<file path="src/rtl/serial_adder_pkg.sv">
// Shared types and constants for the bit-serial adder.
package serial_adder_pkg;

    localparam int WIDTH_DEFAULT = 8;

    typedef enum logic [1:0] {
        ST_IDLE  = 2'd0,
        ST_SHIFT = 2'd1,
        ST_DONE  = 2'd2
    } state_e;

    // Bit-counter width; it only has to reach WIDTH-1.
    function automatic int cnt_width(input int width);
        return $clog2(width);
    endfunction

endpackage

</file>
<file path="src/rtl/serial_adder_if.sv">
// Operand/result handshake bundle for serial_adder.
// The ovf signal exists only when SERIAL_ADDER_OVF_EN is defined.
interface serial_adder_if #(
    parameter int WIDTH = 8
);
    logic             in_valid;
    logic             in_ready;
    logic [WIDTH-1:0] a;
    logic [WIDTH-1:0] b;
    logic             cin;
    logic             out_valid;
    logic             out_ready;
    logic [WIDTH-1:0] sum;
    logic             cout;
`ifdef SERIAL_ADDER_OVF_EN
    logic             ovf;
`endif

    modport master (
        output in_valid, a, b, cin, out_ready,
        input  in_ready, out_valid, sum, cout
`ifdef SERIAL_ADDER_OVF_EN
        , input ovf
`endif
    );

    modport slave (
        input  in_valid, a, b, cin, out_ready,
        output in_ready, out_valid, sum, cout
`ifdef SERIAL_ADDER_OVF_EN
        , output ovf
`endif
    );
endinterface

</file>
<file path="src/rtl/serial_adder_fa_cell.sv">
// Single combinational full-adder cell driven by serial_adder.
module fa_cell (
    input  logic a,
    input  logic b,
    input  logic c,
    output logic sum,
    output logic carry
);
    assign sum   = a ^ b ^ c;
    assign carry = (a & b) | (a & c) | (b & c);
endmodule

</file>
<file path="src/rtl/serial_adder.sv">
// Bit-serial WIDTH-bit adder: one full-adder cell plus a carry flop, LSB first.
// Define SERIAL_ADDER_OVF_EN to add the signed-overflow output.
module serial_adder
    import serial_adder_pkg::*;
#(
    parameter int WIDTH = WIDTH_DEFAULT
) (
    input logic           clk,
    input logic           rst_n,
    serial_adder_if.slave bus
);
    localparam int               CNT_W    = cnt_width(WIDTH);
    localparam logic [CNT_W-1:0] CNT_LAST = CNT_W'(WIDTH - 1);

    state_e           state_q, state_d;
    logic [WIDTH-1:0] a_sr_q, a_sr_d;
    logic [WIDTH-1:0] b_sr_q, b_sr_d;
    logic [WIDTH-1:0] sum_q, sum_d;
    logic [CNT_W-1:0] cnt_q, cnt_d;
    logic             carry_q, carry_d;
    logic             cout_q, cout_d;
    logic             in_ready_q, in_ready_d;
    logic             out_valid_q, out_valid_d;
`ifdef SERIAL_ADDER_OVF_EN
    logic             ovf_q, ovf_d;
`endif
    logic             fa_sum, fa_carry;

    fa_cell u_fa_cell (
        .a    (a_sr_q[0]),
        .b    (b_sr_q[0]),
        .c    (carry_q),
        .sum  (fa_sum),
        .carry(fa_carry)
    );

    always_comb begin
        // NOTE: every _d defaults to its _q first so no path through the case infers a latch.
        state_d     = state_q;
        a_sr_d      = a_sr_q;
        b_sr_d      = b_sr_q;
        sum_d       = sum_q;
        cnt_d       = cnt_q;
        carry_d     = carry_q;
        cout_d      = cout_q;
        in_ready_d  = in_ready_q;
        out_valid_d = out_valid_q;
`ifdef SERIAL_ADDER_OVF_EN
        ovf_d       = ovf_q;
`endif
        case (state_q)
            ST_IDLE: begin
                if (bus.in_valid && in_ready_q) begin
                    a_sr_d     = bus.a;
                    b_sr_d     = bus.b;
                    carry_d    = bus.cin;
                    cnt_d      = '0;
                    in_ready_d = 1'b0;
                    state_d    = ST_SHIFT;
                end
            end
            ST_SHIFT: begin
                sum_d   = {fa_sum, sum_q[WIDTH-1:1]};
                a_sr_d  = a_sr_q >> 1;
                b_sr_d  = b_sr_q >> 1;
                carry_d = fa_carry;
                if (cnt_q == CNT_LAST) begin
                    // Counter holds at WIDTH-1; it is reloaded on the next accept.
                    cout_d      = fa_carry;
                    out_valid_d = 1'b1;
                    state_d     = ST_DONE;
`ifdef SERIAL_ADDER_OVF_EN
                    // carry_q here is the carry into the MSB.
                    ovf_d       = carry_q ^ fa_carry;
`endif
                end else begin
                    cnt_d = cnt_q + CNT_W'(1);
                end
            end
            ST_DONE: begin
                if (bus.out_ready) begin
                    out_valid_d = 1'b0;
                    in_ready_d  = 1'b1;
                    state_d     = ST_IDLE;
                end
            end
            default: begin
                out_valid_d = 1'b0;
                in_ready_d  = 1'b1;
                state_d     = ST_IDLE;
            end
        endcase
    end

    // NOTE: reset is synchronous, so it is tested inside the clocked block, not in the sensitivity list.
    always_ff @(posedge clk) begin
        if (!rst_n) begin
            state_q     <= ST_IDLE;
            a_sr_q      <= '0;
            b_sr_q      <= '0;
            sum_q       <= '0;
            cnt_q       <= '0;
            carry_q     <= 1'b0;
            cout_q      <= 1'b0;
            in_ready_q  <= 1'b1;
            out_valid_q <= 1'b0;
`ifdef SERIAL_ADDER_OVF_EN
            ovf_q       <= 1'b0;
`endif
        end else begin
            state_q     <= state_d;
            a_sr_q      <= a_sr_d;
            b_sr_q      <= b_sr_d;
            sum_q       <= sum_d;
            cnt_q       <= cnt_d;
            carry_q     <= carry_d;
            cout_q      <= cout_d;
            in_ready_q  <= in_ready_d;
            out_valid_q <= out_valid_d;
`ifdef SERIAL_ADDER_OVF_EN
            ovf_q       <= ovf_d;
`endif
        end
    end

    assign bus.in_ready  = in_ready_q;
    assign bus.out_valid = out_valid_q;
    assign bus.sum       = sum_q;
    assign bus.cout      = cout_q;
`ifdef SERIAL_ADDER_OVF_EN
    assign bus.ovf       = ovf_q;
`endif

endmodule
</file>
<file path="src/flat_wrapper.sv">
// flat-port wrapper written by rule: the top's interface ports become plain ports
module serial_adder_flat import serial_adder_pkg::*;
#(
    parameter int WIDTH = WIDTH_DEFAULT
)
  (clk, rst_n, bus_in_valid, bus_a, bus_b, bus_cin, bus_out_ready, bus_in_ready, bus_out_valid, bus_sum, bus_cout);
  serial_adder_if #(.WIDTH(WIDTH)) bus_i ();
  input logic clk;
  input logic rst_n;
  input wire logic [$bits(bus_i.in_valid)-1:0] bus_in_valid;
  input wire logic [$bits(bus_i.a)-1:0] bus_a;
  input wire logic [$bits(bus_i.b)-1:0] bus_b;
  input wire logic [$bits(bus_i.cin)-1:0] bus_cin;
  input wire logic [$bits(bus_i.out_ready)-1:0] bus_out_ready;
  output wire logic [$bits(bus_i.in_ready)-1:0] bus_in_ready;
  output wire logic [$bits(bus_i.out_valid)-1:0] bus_out_valid;
  output wire logic [$bits(bus_i.sum)-1:0] bus_sum;
  output wire logic [$bits(bus_i.cout)-1:0] bus_cout;
  assign bus_i.in_valid = bus_in_valid;
  assign bus_i.a = bus_a;
  assign bus_i.b = bus_b;
  assign bus_i.cin = bus_cin;
  assign bus_i.out_ready = bus_out_ready;
  assign bus_in_ready = bus_i.in_ready;
  assign bus_out_valid = bus_i.out_valid;
  assign bus_sum = bus_i.sum;
  assign bus_cout = bus_i.cout;
  serial_adder #(.WIDTH(WIDTH)) u_core (.clk(clk), .rst_n(rst_n), .bus(bus_i));
endmodule
</file>
<file path="config.mk">
export PLATFORM = asap7
export DESIGN_NAME = serial_adder_flat
export DESIGN_NICKNAME = d
export VERILOG_FILES = /design/src/rtl/serial_adder_pkg.sv /design/src/rtl/serial_adder_if.sv /design/src/rtl/serial_adder_fa_cell.sv /design/src/rtl/serial_adder.sv /design/src/flat_wrapper.sv
export SDC_FILE = /design/constraint.sdc
export NUM_CORES = 1
export LEC_CHECK = 0
export ABC_CLOCK_PERIOD_IN_PS = 150
export BUFFER_PORTS_ARGS = -buffer_cell BUFx2_ASAP7_75t_R
export CORE_ASPECT_RATIO = 0.9
export CORE_MARGIN = 1.2
export CORE_UTILIZATION = 40
export CORNER = BC
export CTS_BUF_LIST = BUFx4_ASAP7_75t_R BUFx8_ASAP7_75t_R
export CTS_CLUSTER_SIZE = 14
export DETAILED_ROUTE_END_ITERATION = 8
export GPL_TIMING_DRIVEN = 0
export PLACE_DENSITY = 0.64
export SYNTH_ARGS = -nofsm -noshare
export SYNTH_HDL_FRONTEND = slang
export SYNTH_SLANG_ARGS = --single-unit
</file>
<file path="constraint.sdc">
# times in ps, capacitances in fF
create_clock -name clk -period 150 [get_ports clk]
set_input_delay 0 -clock clk [delete_from_list [all_inputs] [get_ports clk]]
set_output_delay 0 -clock clk [all_outputs]
set_load 3 [all_outputs]
</file>
; ---- Yosys cells after proc, flatten, opt, wreduce, memory -nomap -nowiden
; Index checks and enable logic that the tools add are counted.
[totals]
reg_bits = 33
output_inout_bits = 11
wordCells = 54
input_bits = 21
[op_classes]
muxes = 19
n_reduce_logical = 9
n_eq_ne = 7
addsub = 1
bitwise_logic = 9
[ops]
columns = operator, n
row1 = 8-bit one-hot mux with 2 select lines, 2
row2 = 8-bit two-way mux, 2
row3 = 3-bit AND reduction, 4
row4 = 2-bit two-way mux, 3
row5 = 3-bit two-way mux, 2
row6 = 1-bit one-hot mux with 3 select lines, 2
row7 = 2-bit one-hot mux with 3 select lines, 1
row8 = 3-bit one-hot mux with 2 select lines, 1
row9 = 1-bit two-way mux, 5
row10 = 2-bit by 1-bit != test with 1-bit output (second input constant), 2
row11 = 2-bit != test (second input constant), 2
row12 = 2-bit AND reduction, 2
row13 = 3-bit by 1-bit adder with 3-bit output (second input constant), 1
row14 = 1-bit AND, 3
row15 = 3-bit equality test (second input constant), 1
row16 = 2-bit by 1-bit equality test with 1-bit output (second input constant), 1
row17 = 2-bit equality test (second input constant), 1
row18 = 2-bit zero test, 1
row19 = 1-bit NOT, 2
row20 = 1-bit OR, 2
row21 = 1-bit one-hot mux with 2 select lines, 1
row22 = 2-bit nonzero test, 1
row23 = 1-bit bitwise XOR, 2
row24 = 1-bit logical AND, 1

; ---- Depth between registers and ports, before layout
; Gate-level depths: netlist of the first run.
[depth]
word_depth = 4
depth_mapped = 6

; ---- Cells and area by module
; From an unflattened synthesis of the first run, not the netlist that was laid out.
[hier_totals]
cells_unflattened = 187
hier_area_um2 = 23.824
[modules_own_cells]
columns = module, cells_each, instances, area_each_um2
row1 = serial_adder, 184, 1, 23.474
row2 = fa_cell, 3, 1, 0.350

; ---- Least setup slack after synthesis of the first run
; OpenSTA, ideal clock, no wires.
[synth_timing]
path_type = reg2reg
startpoint = register u_core.state_q[0]
endpoint = register u_core.a_sr_q[4]
setup_ps = 15.2
period_less_slack_ps = 158.0
stages_incl_launch_ff = 7
setup_slack_ps = -8.0
arrival_ps = 142.8
path_cell_list = DFFHQNx1 INVx3 AO21x2 BUFx6f NAND2x2 BUFx6f OA211x2
[synth_via]
elab_chain_cells = 3
word_cells_on_any_way = 6
classes_between = eq/ne: 2 / mux: 1 / reduce/logical: 3
[synth_lines]
columns = element, line_no
row1 = from (decl), serial_adder.sv:15  ; state_e state_q, state_d;
row2 = from (signal assigned), serial_adder.sv:111  ; state_q <= state_d;
row3 = 2-bit by 1-bit equality test with 1-bit output or 2-bit zero test (tied branches), serial_adder.sv:51  ; case (state_q)
row4 = 2-bit nonzero test (no source line) or 2-bit by 1-bit != test with 1-bit output (tied branches), n/a
row5 = 2-bit AND reduction (no source line), n/a
row6 = to (signal assigned), serial_adder.sv:112  ; a_sr_q <= a_sr_d;
row7 = to (decl), serial_adder.sv:16  ; logic [WIDTH-1:0] a_sr_q, a_sr_d;
; Several ways; a longest one is shown, not always the timed one.
; A chain may end at the register's enable or synchronous reset.

; ---- Final worst setup path of the first run
[layout_timing]
startpoint = register u_core.state_q[0]
endpoint = register u_core.b_sr_q[3]
[layout_via]
elab_chain_cells = 3
word_cells_on_any_way = 6
classes_between = eq/ne: 2 / mux: 1 / reduce/logical: 3
[layout_lines]
columns = element, line_no
row1 = 2-bit by 1-bit equality test with 1-bit output or 2-bit zero test (tied branches), serial_adder.sv:51
row2 = 2-bit nonzero test (no source line) or 2-bit by 1-bit != test with 1-bit output (tied branches), n/a
row3 = 2-bit AND reduction (no source line), n/a
row4 = to (signal assigned), serial_adder.sv:113  ; b_sr_q <= b_sr_d;
row5 = to (decl), serial_adder.sv:17  ; logic [WIDTH-1:0] b_sr_q, b_sr_d;
; Several ways; a longest one is shown, not always the timed one.

==> flow_summary.ini, run 1 <==
[routing]
drt_iter0_markers = 20
drtAntennaViolNets = 0
viasPerCell = 6.11
totalWireLength_um = 499
drt-pass1-iter-count = 2
drc = 0
routedWlPerCell_um = 1.58
vias = 1930

[sta]
rsz0062_at_grt = yes
min_period_ps = 148
skew_ps = 2.53
timing.fmax_mhz = 6740
hold_viol = 0
finalSetupViolations = 0
drv_slew = 0
setup_tns_ps = 0
worst_pin_slew_ps = 34.9
post-route-period-util_pct = 99.0
slew-limit-headroom_pct = 89.1

[global_routing]
overflow = 0
grt_pass1_vias = 1924
grt_pass1_wl_um = 821
grt.total_usage_pct = 6.41
grt_max_degree = 11

[critical_path]
cp-end-kind = register
crit_path_start_kind = register
worst-path-max-fanout = 9
worst-setup-path-type = register to register
r2r_slack_ps = 2
reg2reg_from = u_core.state_q[0]$_SDFFE_PN0P_
worstPathArrival_ps = 188
required_ps = 190
rr_worst_depth = 6
rr_endpoint = u_core.b_sr_q[3]$_SDFFE_PN0P_

[finish]
seqCellArea_um2 = 9.64
final_common_cell = BUFx2
antenna_cells = 0
multiInputGateArea_um2 = 10.7
mostFrequentLayoutCells = BUFx2 (64), AO21x1 (42), INVx1 (35)
syn_to_final_growth_pct = 34.1
fin_util_pct = 55.5
fillerInstances = 305
drive_above_1_share_pct = 46.6
nets = 285

[floorplan]
dieArea_um2 = 100
pin_count = 32
fp.dieH_um = 9.63
core_um2 = 56.1
rows = 26
die_w_um = 10.4
initial_utilization_pct = 41.4

[clocking]
cts_sinks = 33
numCtsBuffers = 5
clk_pin_slew_worst_paths_ps = 16
htreeDepth = 2
clock_path_buffers = 2
insertion_delay_ps = 41
clock-root-buffer = BUFx4
tritoncts = done

[status]
status = finished, final reports clean

[pwr]
power_density_nw_per_um2 = 27900
p_leak_nw = 18.9
peakVddDrop_mv = 4.57

[synthesis]
yosysTopAreaCell = DFFHQNx1
synth_top_area_share_pct = 41.4
syn_inst = 191
yosys_warnings = 1
syn_nets = 213
syn_area_per_cell_um2 = 0.122
ys_types = 24
synth.yosys.seq_area_share_pct = 41.4
ys_ff_latch = 33
synth.area.top_cells = DFFHQNx1 (41%), AO21x1 (16%), OA211x2 (12%)
synth_area_um2 = 23.2

[min_path]
hold_depth = 4
whs_endpoint = u_core.bus.in_ready$_SDFFE_PN1P_
hp-start = rst_n
min_path_type = primary input to register

[placed_design]
io_buffers = 31
place_congestion = 0.525
hpwlAfterDp_um = 346

[job]
maxCapViolCount = 0
==> layout make-up <==
cell class	instances	area share [%]
multi-input combinational	106	34.5
sequential	33	30.9
timing repair buffer	66	17.2
inverter	37	5.33
tap	52	4.87
buffer	14	4.26
clock buffer	7	2.76
clock inverter	1	0.187
==> flip-flops by register name, indices dropped and copies added (netlist names) <==
register and cells:
u_core.a_sr_q 8, u_core.b_sr_q 8, u_core.bus.sum 8, u_core.cnt_q 3, u_core.state_q 2, u_core.bus.cout 1, u_core.bus.in_ready 1, u_core.bus.out_valid 1
u_core.carry_q 1
==> stage by stage <==
| step | instance area (um^2) | worst slack (ps) | std cells | total power, mW | hold slack, ps |
|---|---|---|---|---|---|
| detailed placement | 27.0 | -20.1 | 274 | 0.586 | 22.2 |
| global placement | 27.0 | -19.3 | 274 | 0.585 | 22.4 |
| CTS | 30.9 | 0.752 | 316 | 0.867 | 0.197 |
| floorplan | 23.2 | -7.99 | 191 | 0.549 | 6.81 |
| global route | 31.2 | -2.01 | 316 | 0.892 | 1.28 |
| finish | 31.2 | 1.53 | 316 | 0.868 | 0.496 |
==> cell families after synthesis <==
logic type	Yosys count	share of synthesized area, %
AOI/OAI and AO/OA	75	33.4
adders and majority gates	1	0.878
buffers and inverters	52	12.6
DFF	33	41.4
and+or+nand+nor	30	11.7
==> routing by layer <==
metal | track usage [%] | vias up | wire length, um | share of wire [%]
M7 | 0 | - | 0 | 0
M6 | 0 | 0 | 0 | 0
M5 | 2.33 | 0 | 23 | 4.6
M4 | 2.46 | 27 | 36 | 7.2
M3 | 12.3 | 99 | 232 | 46
M2 | 14.1 | 1009 | 207 | 41
M1 | - | 795 | - | -
==> critical path: stages, from the launching register on <==
cell,delay (ps)
DFFHQNx1,45
INVx3,11
AO21x2,22
BUFx6f,14
BUFx12f,13
AO21x1,14
OA211x2,25
==> cell usage after synthesis (all sizes together) <==
cell type,n
OA211,24
DFFHQN,33
NOR2,1
AND2,4
AO22,2
OR3,1
AOI221,2
INV,37
OR2,1
AOI21,1
AO32,2
AND4,2
AND3,18
AOI211,1
NAND2,3
BUF,15
FA,1
AO21,43
==> worst max-delay path by stage <==
stage                              startpoint                             to  slack [ps]  depth (start not counted)
2_1_floorplan  u_core.state_q[0]$_SDFFE_PN0P_  u_core.a_sr_q[4]$_SDFFE_PN0P_          -8                          6
3_3_place_gp   u_core.state_q[0]$_SDFFE_PN0P_  u_core.a_sr_q[5]$_SDFFE_PN0P_         -19                          6
3_5_place_dp   u_core.state_q[0]$_SDFFE_PN0P_  u_core.b_sr_q[6]$_SDFFE_PN0P_         -20                          6
4_1_cts        u_core.state_q[0]$_SDFFE_PN0P_  u_core.b_sr_q[0]$_SDFFE_PN0P_         0.8                          6
5_1_grt        u_core.state_q[0]$_SDFFE_PN0P_  u_core.a_sr_q[0]$_SDFFE_PN0P_          -2                          6
6_report       u_core.state_q[0]$_SDFFE_PN0P_  u_core.b_sr_q[3]$_SDFFE_PN0P_           2                          6
==> where the power goes <==
group / leakage [nW] / switching, mW / internal, mW
Combinational: 12.8 / 0.101 / 0.130
Clock: 0.718 / 0.113 / 0.141
Sequential: 5.37 / 0.0114 / 0.372
==> timing repair <==
item	4_1_cts	5_1_grt
endpoints found under the setup margin	23	17
hold buffers	26	0
gates resized for setup	4	7
hold endpoints to repair	21	0
setup buffers	8	0
cloned	1	0
pin swaps	1	11
No activity file was read; power rests on OpenSTA's default activity.
==> run 2: changes to the inputs <==
--- a/config.mk
+++ b/config.mk
@@ -15,6 +15,7 @@
 export CTS_CLUSTER_SIZE = 14
 export DETAILED_ROUTE_END_ITERATION = 8
 export GPL_TIMING_DRIVEN = 0
+export HOLD_SLACK_MARGIN = 12.0
 export PLACE_DENSITY = 0.64
 export SYNTH_ARGS = -nofsm -noshare
 export SYNTH_HDL_FRONTEND = slang
==> run 2 against run 1 <==
  * Routed wire length rose by 4.4%
  * Fmax decreased by 0.32%
  * Setup slack lost 0.48 ps
  * Clock power barely moved
  * Critical endpoint is now u_core.b_sr_q[5]$_SDFFE_PN0P_
  * Largest cell class unchanged
  * Largest power group unchanged
==> flow_summary.ini, run 2 (synthesized netlist as in run 1, its figures left out) <==
[status]
status = finished, final reports clean

[clocking]
clock_path_buffers = 2
clock-root-buffer = BUFx4
clk_pin_slew_worst_paths_ps = 16
insertion_delay_ps = 41
htreeDepth = 2
numCtsBuffers = 5
cts_sinks = 33
tritoncts = done

[critical_path]
cp-end-kind = register
crit_path_start_kind = register
worst-setup-path-type = register to register
endpoint = u_core.b_sr_q[5]$_SDFFE_PN0P_
rr_worst_depth = 6
rr_endpoint = u_core.b_sr_q[5]$_SDFFE_PN0P_
worstPathArrival_ps = 189
worst-path-max-fanout = 9
reg2reg_from = u_core.state_q[0]$_SDFFE_PN0P_
r2r_slack_ps = 1
required_ps = 190
cp-startpoint = u_core.state_q[0]$_SDFFE_PN0P_

[finish]
fillerInstances = 319
syn_to_final_growth_pct = 40.6
layout.cells.non_filler = 337
nets = 306
drive_above_1_share_pct = 50.5
antenna_cells = 0
mostFrequentLayoutCells = BUFx2 (85), AO21x1 (42), INVx1 (35)
final_common_cell = BUFx2
seqCellArea_um2 = 9.64
multiInputGateArea_um2 = 10.7

[global_routing]
grt.total_usage_pct = 6.61
grt_max_degree = 11
grt_pass1_vias = 2002
overflow = 0
grt_pass1_wl_um = 851

[pwr]
power_density_nw_per_um2 = 27000
peakVddDrop_mv = 4.80
p_leak_nw = 19.8

[sta]
skew_ps = 2.24
worst_pin_slew_ps = 34.8
min_period_ps = 149
rsz0062_at_grt = yes
drv_slew = 0
timing.fmax_mhz = 6710
finalSetupViolations = 0
hold_viol = 0
post-route-period-util_pct = 99.3
slew-limit-headroom_pct = 89.1
hold_slack_ps = 14.3
worst_slack_ps = 1.05

[floorplan]
initial_utilization_pct = 41.4
core_um2 = 56.1
die_w_um = 10.4
pin_count = 32
fp.dieH_um = 9.63
dieArea_um2 = 100
rows = 26

[routing]
drtAntennaViolNets = 0
totalWireLength_um = 521
drt_iter0_markers = 18
viasPerCell = 6.15
wl_m2_um = 212
wl_m4_um = 43
routedWlPerCell_um = 1.55
vias = 2072
drt-pass1-iter-count = 4
wl_m3_um = 244
drc = 0

[placed_design]
io_buffers = 31
preCtsSetupSlack_ps = -20.1
hpwlAfterDp_um = 346
dpl.cell_count = 274
place_congestion = 0.525

[min_path]
hold_depth = 5
min_path_type = primary input to register

[job]
maxCapViolCount = 0
run 2: worst min path at each step:
stage | slack, ps | start | to
global route | 14 | bus_out_ready | u_core.state_q[1]$_SDFFE_PN0P_
global placement | 22 | bus_out_ready | u_core.state_q[1]$_SDFFE_PN0P_
floorplan | 7 | rst_n | u_core.state_q[1]$_SDFFE_PN0P_
CTS | 13 | bus_in_valid | u_core.a_sr_q[7]$_SDFFE_PN0P_
finish | 14 | bus_in_valid | u_core.b_sr_q[7]$_SDFFE_PN0P_
detailed placement | 22 | bus_out_ready | u_core.state_q[1]$_SDFFE_PN0P_
run 2: final cells by class:
type,count,area share (%)
Buffer,14,4.06
Inverter,37,5.08
Timing Repair Buffer,87,21.1
Multi-Input combinational cell,106,32.9
Clock inverter,1,0.178
Clock buffer,7,2.63
Sequential cell,33,29.5
Tap cell,52,4.64
run 2: worst max-delay path: stages, from the launching register on:
cell      delay, ps
DFFHQNx1         45
INVx3            11
AO21x2           22
BUFx6f           14
BUFx12f          13
AO21x1           14
OA211x2          25
run 2: per-layer routing:
metal / share of wire [%] / GRT usage (%) / up-vias
M7: 0 / 0 / -
M1: - / - / 837
M4: 8.3 / 2.50 / 27
M6: 0 / 0 / 0
M5: 4.0 / 2.20 / 0
M2: 41 / 14.5 / 1095
M3: 47 / 13.0 / 113
run 2: what timing repair did:
action                                 CTS  global route
hold buffers                            47             0
endpoints found under the hold margin   31             0
setup endpoints to repair               23            17
gates cloned                             1             0
setup buffers                            8             0
resized for setup                        4             7
pin swaps                                1            11
run 2: report_power, final:
group	switching (mW)	leakage [nW]	internal, mW
registers	0.0114	5.37	0.372
clock network	0.114	0.718	0.141
logic	0.104	13.8	0.139
total	0.230	19.8	0.652
run 2: through the flow:
stage	cell area [um^2]	utilization [%]	setup TNS, ps	total power [mW]
floorplan	23.2	-	-79.9	0.549
global route	32.7	58.3	-19.6	0.905
global placement	27.0	48.2	-283	0.585
CTS	32.4	57.7	0	0.879
detailed placement	27.0	48.2	-299	0.586
finish	32.7	58.3	0	0.882
==> run 3: changes to the inputs <==
--- a/config.mk
+++ b/config.mk
@@ -16,6 +16,7 @@
 export DETAILED_ROUTE_END_ITERATION = 8
 export GPL_TIMING_DRIVEN = 0
 export HOLD_SLACK_MARGIN = 12.0
+export MAX_ROUTING_LAYER = M5
 export PLACE_DENSITY = 0.64
 export SYNTH_ARGS = -nofsm -noshare
 export SYNTH_HDL_FRONTEND = slang
==> run 3 against run 2 <==
  * Fmax down 0.47%
  * Final cell count unchanged
  * Clock skew about the same
  * Critical path depth unchanged
  * First-iteration DRC count up 44%
  * Sequential share of layout area unchanged
  * Critical path type unchanged
  * Largest power group unchanged
  * Highest routed layer unchanged
==> flow_summary.ini, run 3 (synthesized netlist as in run 1, its figures left out) <==
[finish]
drive_above_1_share_pct = 50.5
antenna_cells = 0
final_common_cell = BUFx2
nets = 306
final_cell_area_um2 = 32.7
syn_to_final_growth_pct = 40.6
seqCellArea_um2 = 9.64
fillerInstances = 319
mostFrequentLayoutCells = BUFx2 (85), AO21x1 (42), INVx1 (35)
layout.cells.non_filler = 337
multiInputGateArea_um2 = 10.7

[critical_path]
cp-end-kind = register
critPathMaxStageDelay_ps = 45
cp_cell_sequence = INVx3 -> AO21x2 -> BUFx6f -> BUFx12f -> AO21x1 -> OA211x2
crit_path_start_kind = register
crit_buf_inv = 3
worst-path-max-fanout = 9
required_ps = 190
worst-setup-path-type = register to register
critPathTopFamily = compound AO/OA/AOI/OAI gates
worstPathArrival_ps = 190
slowest_stage = DFFHQNx1

[clocking]
insertion_delay_ps = 41
numCtsBuffers = 5
clock-root-buffer = BUFx4
cts_sinks = 33
clock_path_buffers = 2
htreeDepth = 2
tritoncts = done
clk_pin_slew_worst_paths_ps = 16

[sta]
skew_ps = 2.27
worst_slack_ps = 0.344
timing.fmax_mhz = 6680
drv_slew = 0
post-route-period-util_pct = 99.8
hold_slack_ps = 14.0
min_period_ps = 150
slew-limit-headroom_pct = 89.1
finalSetupViolations = 0
worst_pin_slew_ps = 34.9
rsz0062_at_grt = yes
hold_viol = 0

[job]
maxCapViolCount = 0

[floorplan]
dieArea_um2 = 100
pin_count = 32
core_um2 = 56.1
die_w_um = 10.4
initial_utilization_pct = 41.4
rows = 26
fp.dieH_um = 9.63

[routing]
vias = 2054
drt_iter0_markers = 26
drt-pass1-iter-count = 4
totalWireLength_um = 520
routedWlPerCell_um = 1.54
viasPerCell = 6.09
drtAntennaViolNets = 0
drc = 0

[global_routing]
overflow = 0
grt.total_usage_pct = 8.61
grt_pass1_vias = 2004
grt_max_degree = 11
grt_pass1_wl_um = 851

[placed_design]
io_buffers = 31
dpl.cell_count = 274
place_area_um2 = 27.0
place_congestion = 0.579
preCtsSetupSlack_ps = -20.1
hpwlAfterDp_um = 346

[min_path]
min_path_type = primary input to register

[pwr]
peakVddDrop_mv = 4.80
p_leak_nw = 19.8
power_density_nw_per_um2 = 27000
p_total_mw = 0.881

[status]
status = finished, final reports clean
-- run 3: layer usage --
layer,part of all wire (%),wire [um],GRT usage (%)
M2,42,216,14.5
M3,46,237,12.7
M4,7.3,38,2.50
M5,5.0,26,2.59
M6,0,0,-
M7,0,0,-
-- run 3: report_power, final --
| group | leakage [nW] | internal, mW | switching, mW |
|---|---|---|---|
| combinational | 13.8 | 0.139 | 0.104 |
| clock | 0.718 | 0.141 | 0.114 |
| sequential | 5.37 | 0.372 | 0.0114 |
| total | 19.8 | 0.652 | 0.229 |
-- run 3: final cells by class --
class	count	share of cell area [%]
sequential	33	29.5
inverter	37	5.08
multi-input combinational	106	32.9
clock inverter	1	0.178
buffer	14	4.06
tap	52	4.64
clock buffer	7	2.63
timing repair buffer	87	21.1
-- run 3: worst paths after layout --
check	startpoint	to	slack, ps	cells past startpoint
setup / recovery	u_core.state_q[0]$_SDFFE_PN0P_	u_core.b_sr_q[5]$_SDFFE_PN0P_	0.3	6
hold reg to reg	u_core.b_sr_q[0]$_SDFFE_PN0P_	u_core.b_sr_q[0]$_SDFFE_PN0P_	47	2
setup reg to reg	u_core.state_q[0]$_SDFFE_PN0P_	u_core.b_sr_q[5]$_SDFFE_PN0P_	0.3	6
hold / removal	bus_in_valid	u_core.b_sr_q[7]$_SDFFE_PN0P_	14	5
-- run 3: worst register-to-register path: stages (launching register included) --
cell,delay (ps)
DFFHQNx1,45
INVx3,11
AO21x2,22
BUFx6f,15
BUFx12f,14
AO21x1,17
OA211x2,25
-- run 3: stage by stage --
stage	TNS, ps	util [%]
2_1_floorplan	-79.9	-
3_5_place_dp	-301	48.2
3_3_place_gp	-284	48.2
4_1_cts	0	57.7
6_report	0	58.3
5_1_grt	-19.3	58.3
-- run 3: timing repair --
| action | in CTS | in global routing |
|---|---|---|
| hold buffers | 47 | 0 |
| endpoints found under the setup margin | 23 | 17 |
| pin swaps | 1 | 11 |
| hold endpoints to repair | 31 | 0 |
| gates resized for setup | 4 | 7 |
| setup buffers | 8 | 0 |
| cloned | 1 | 0 |
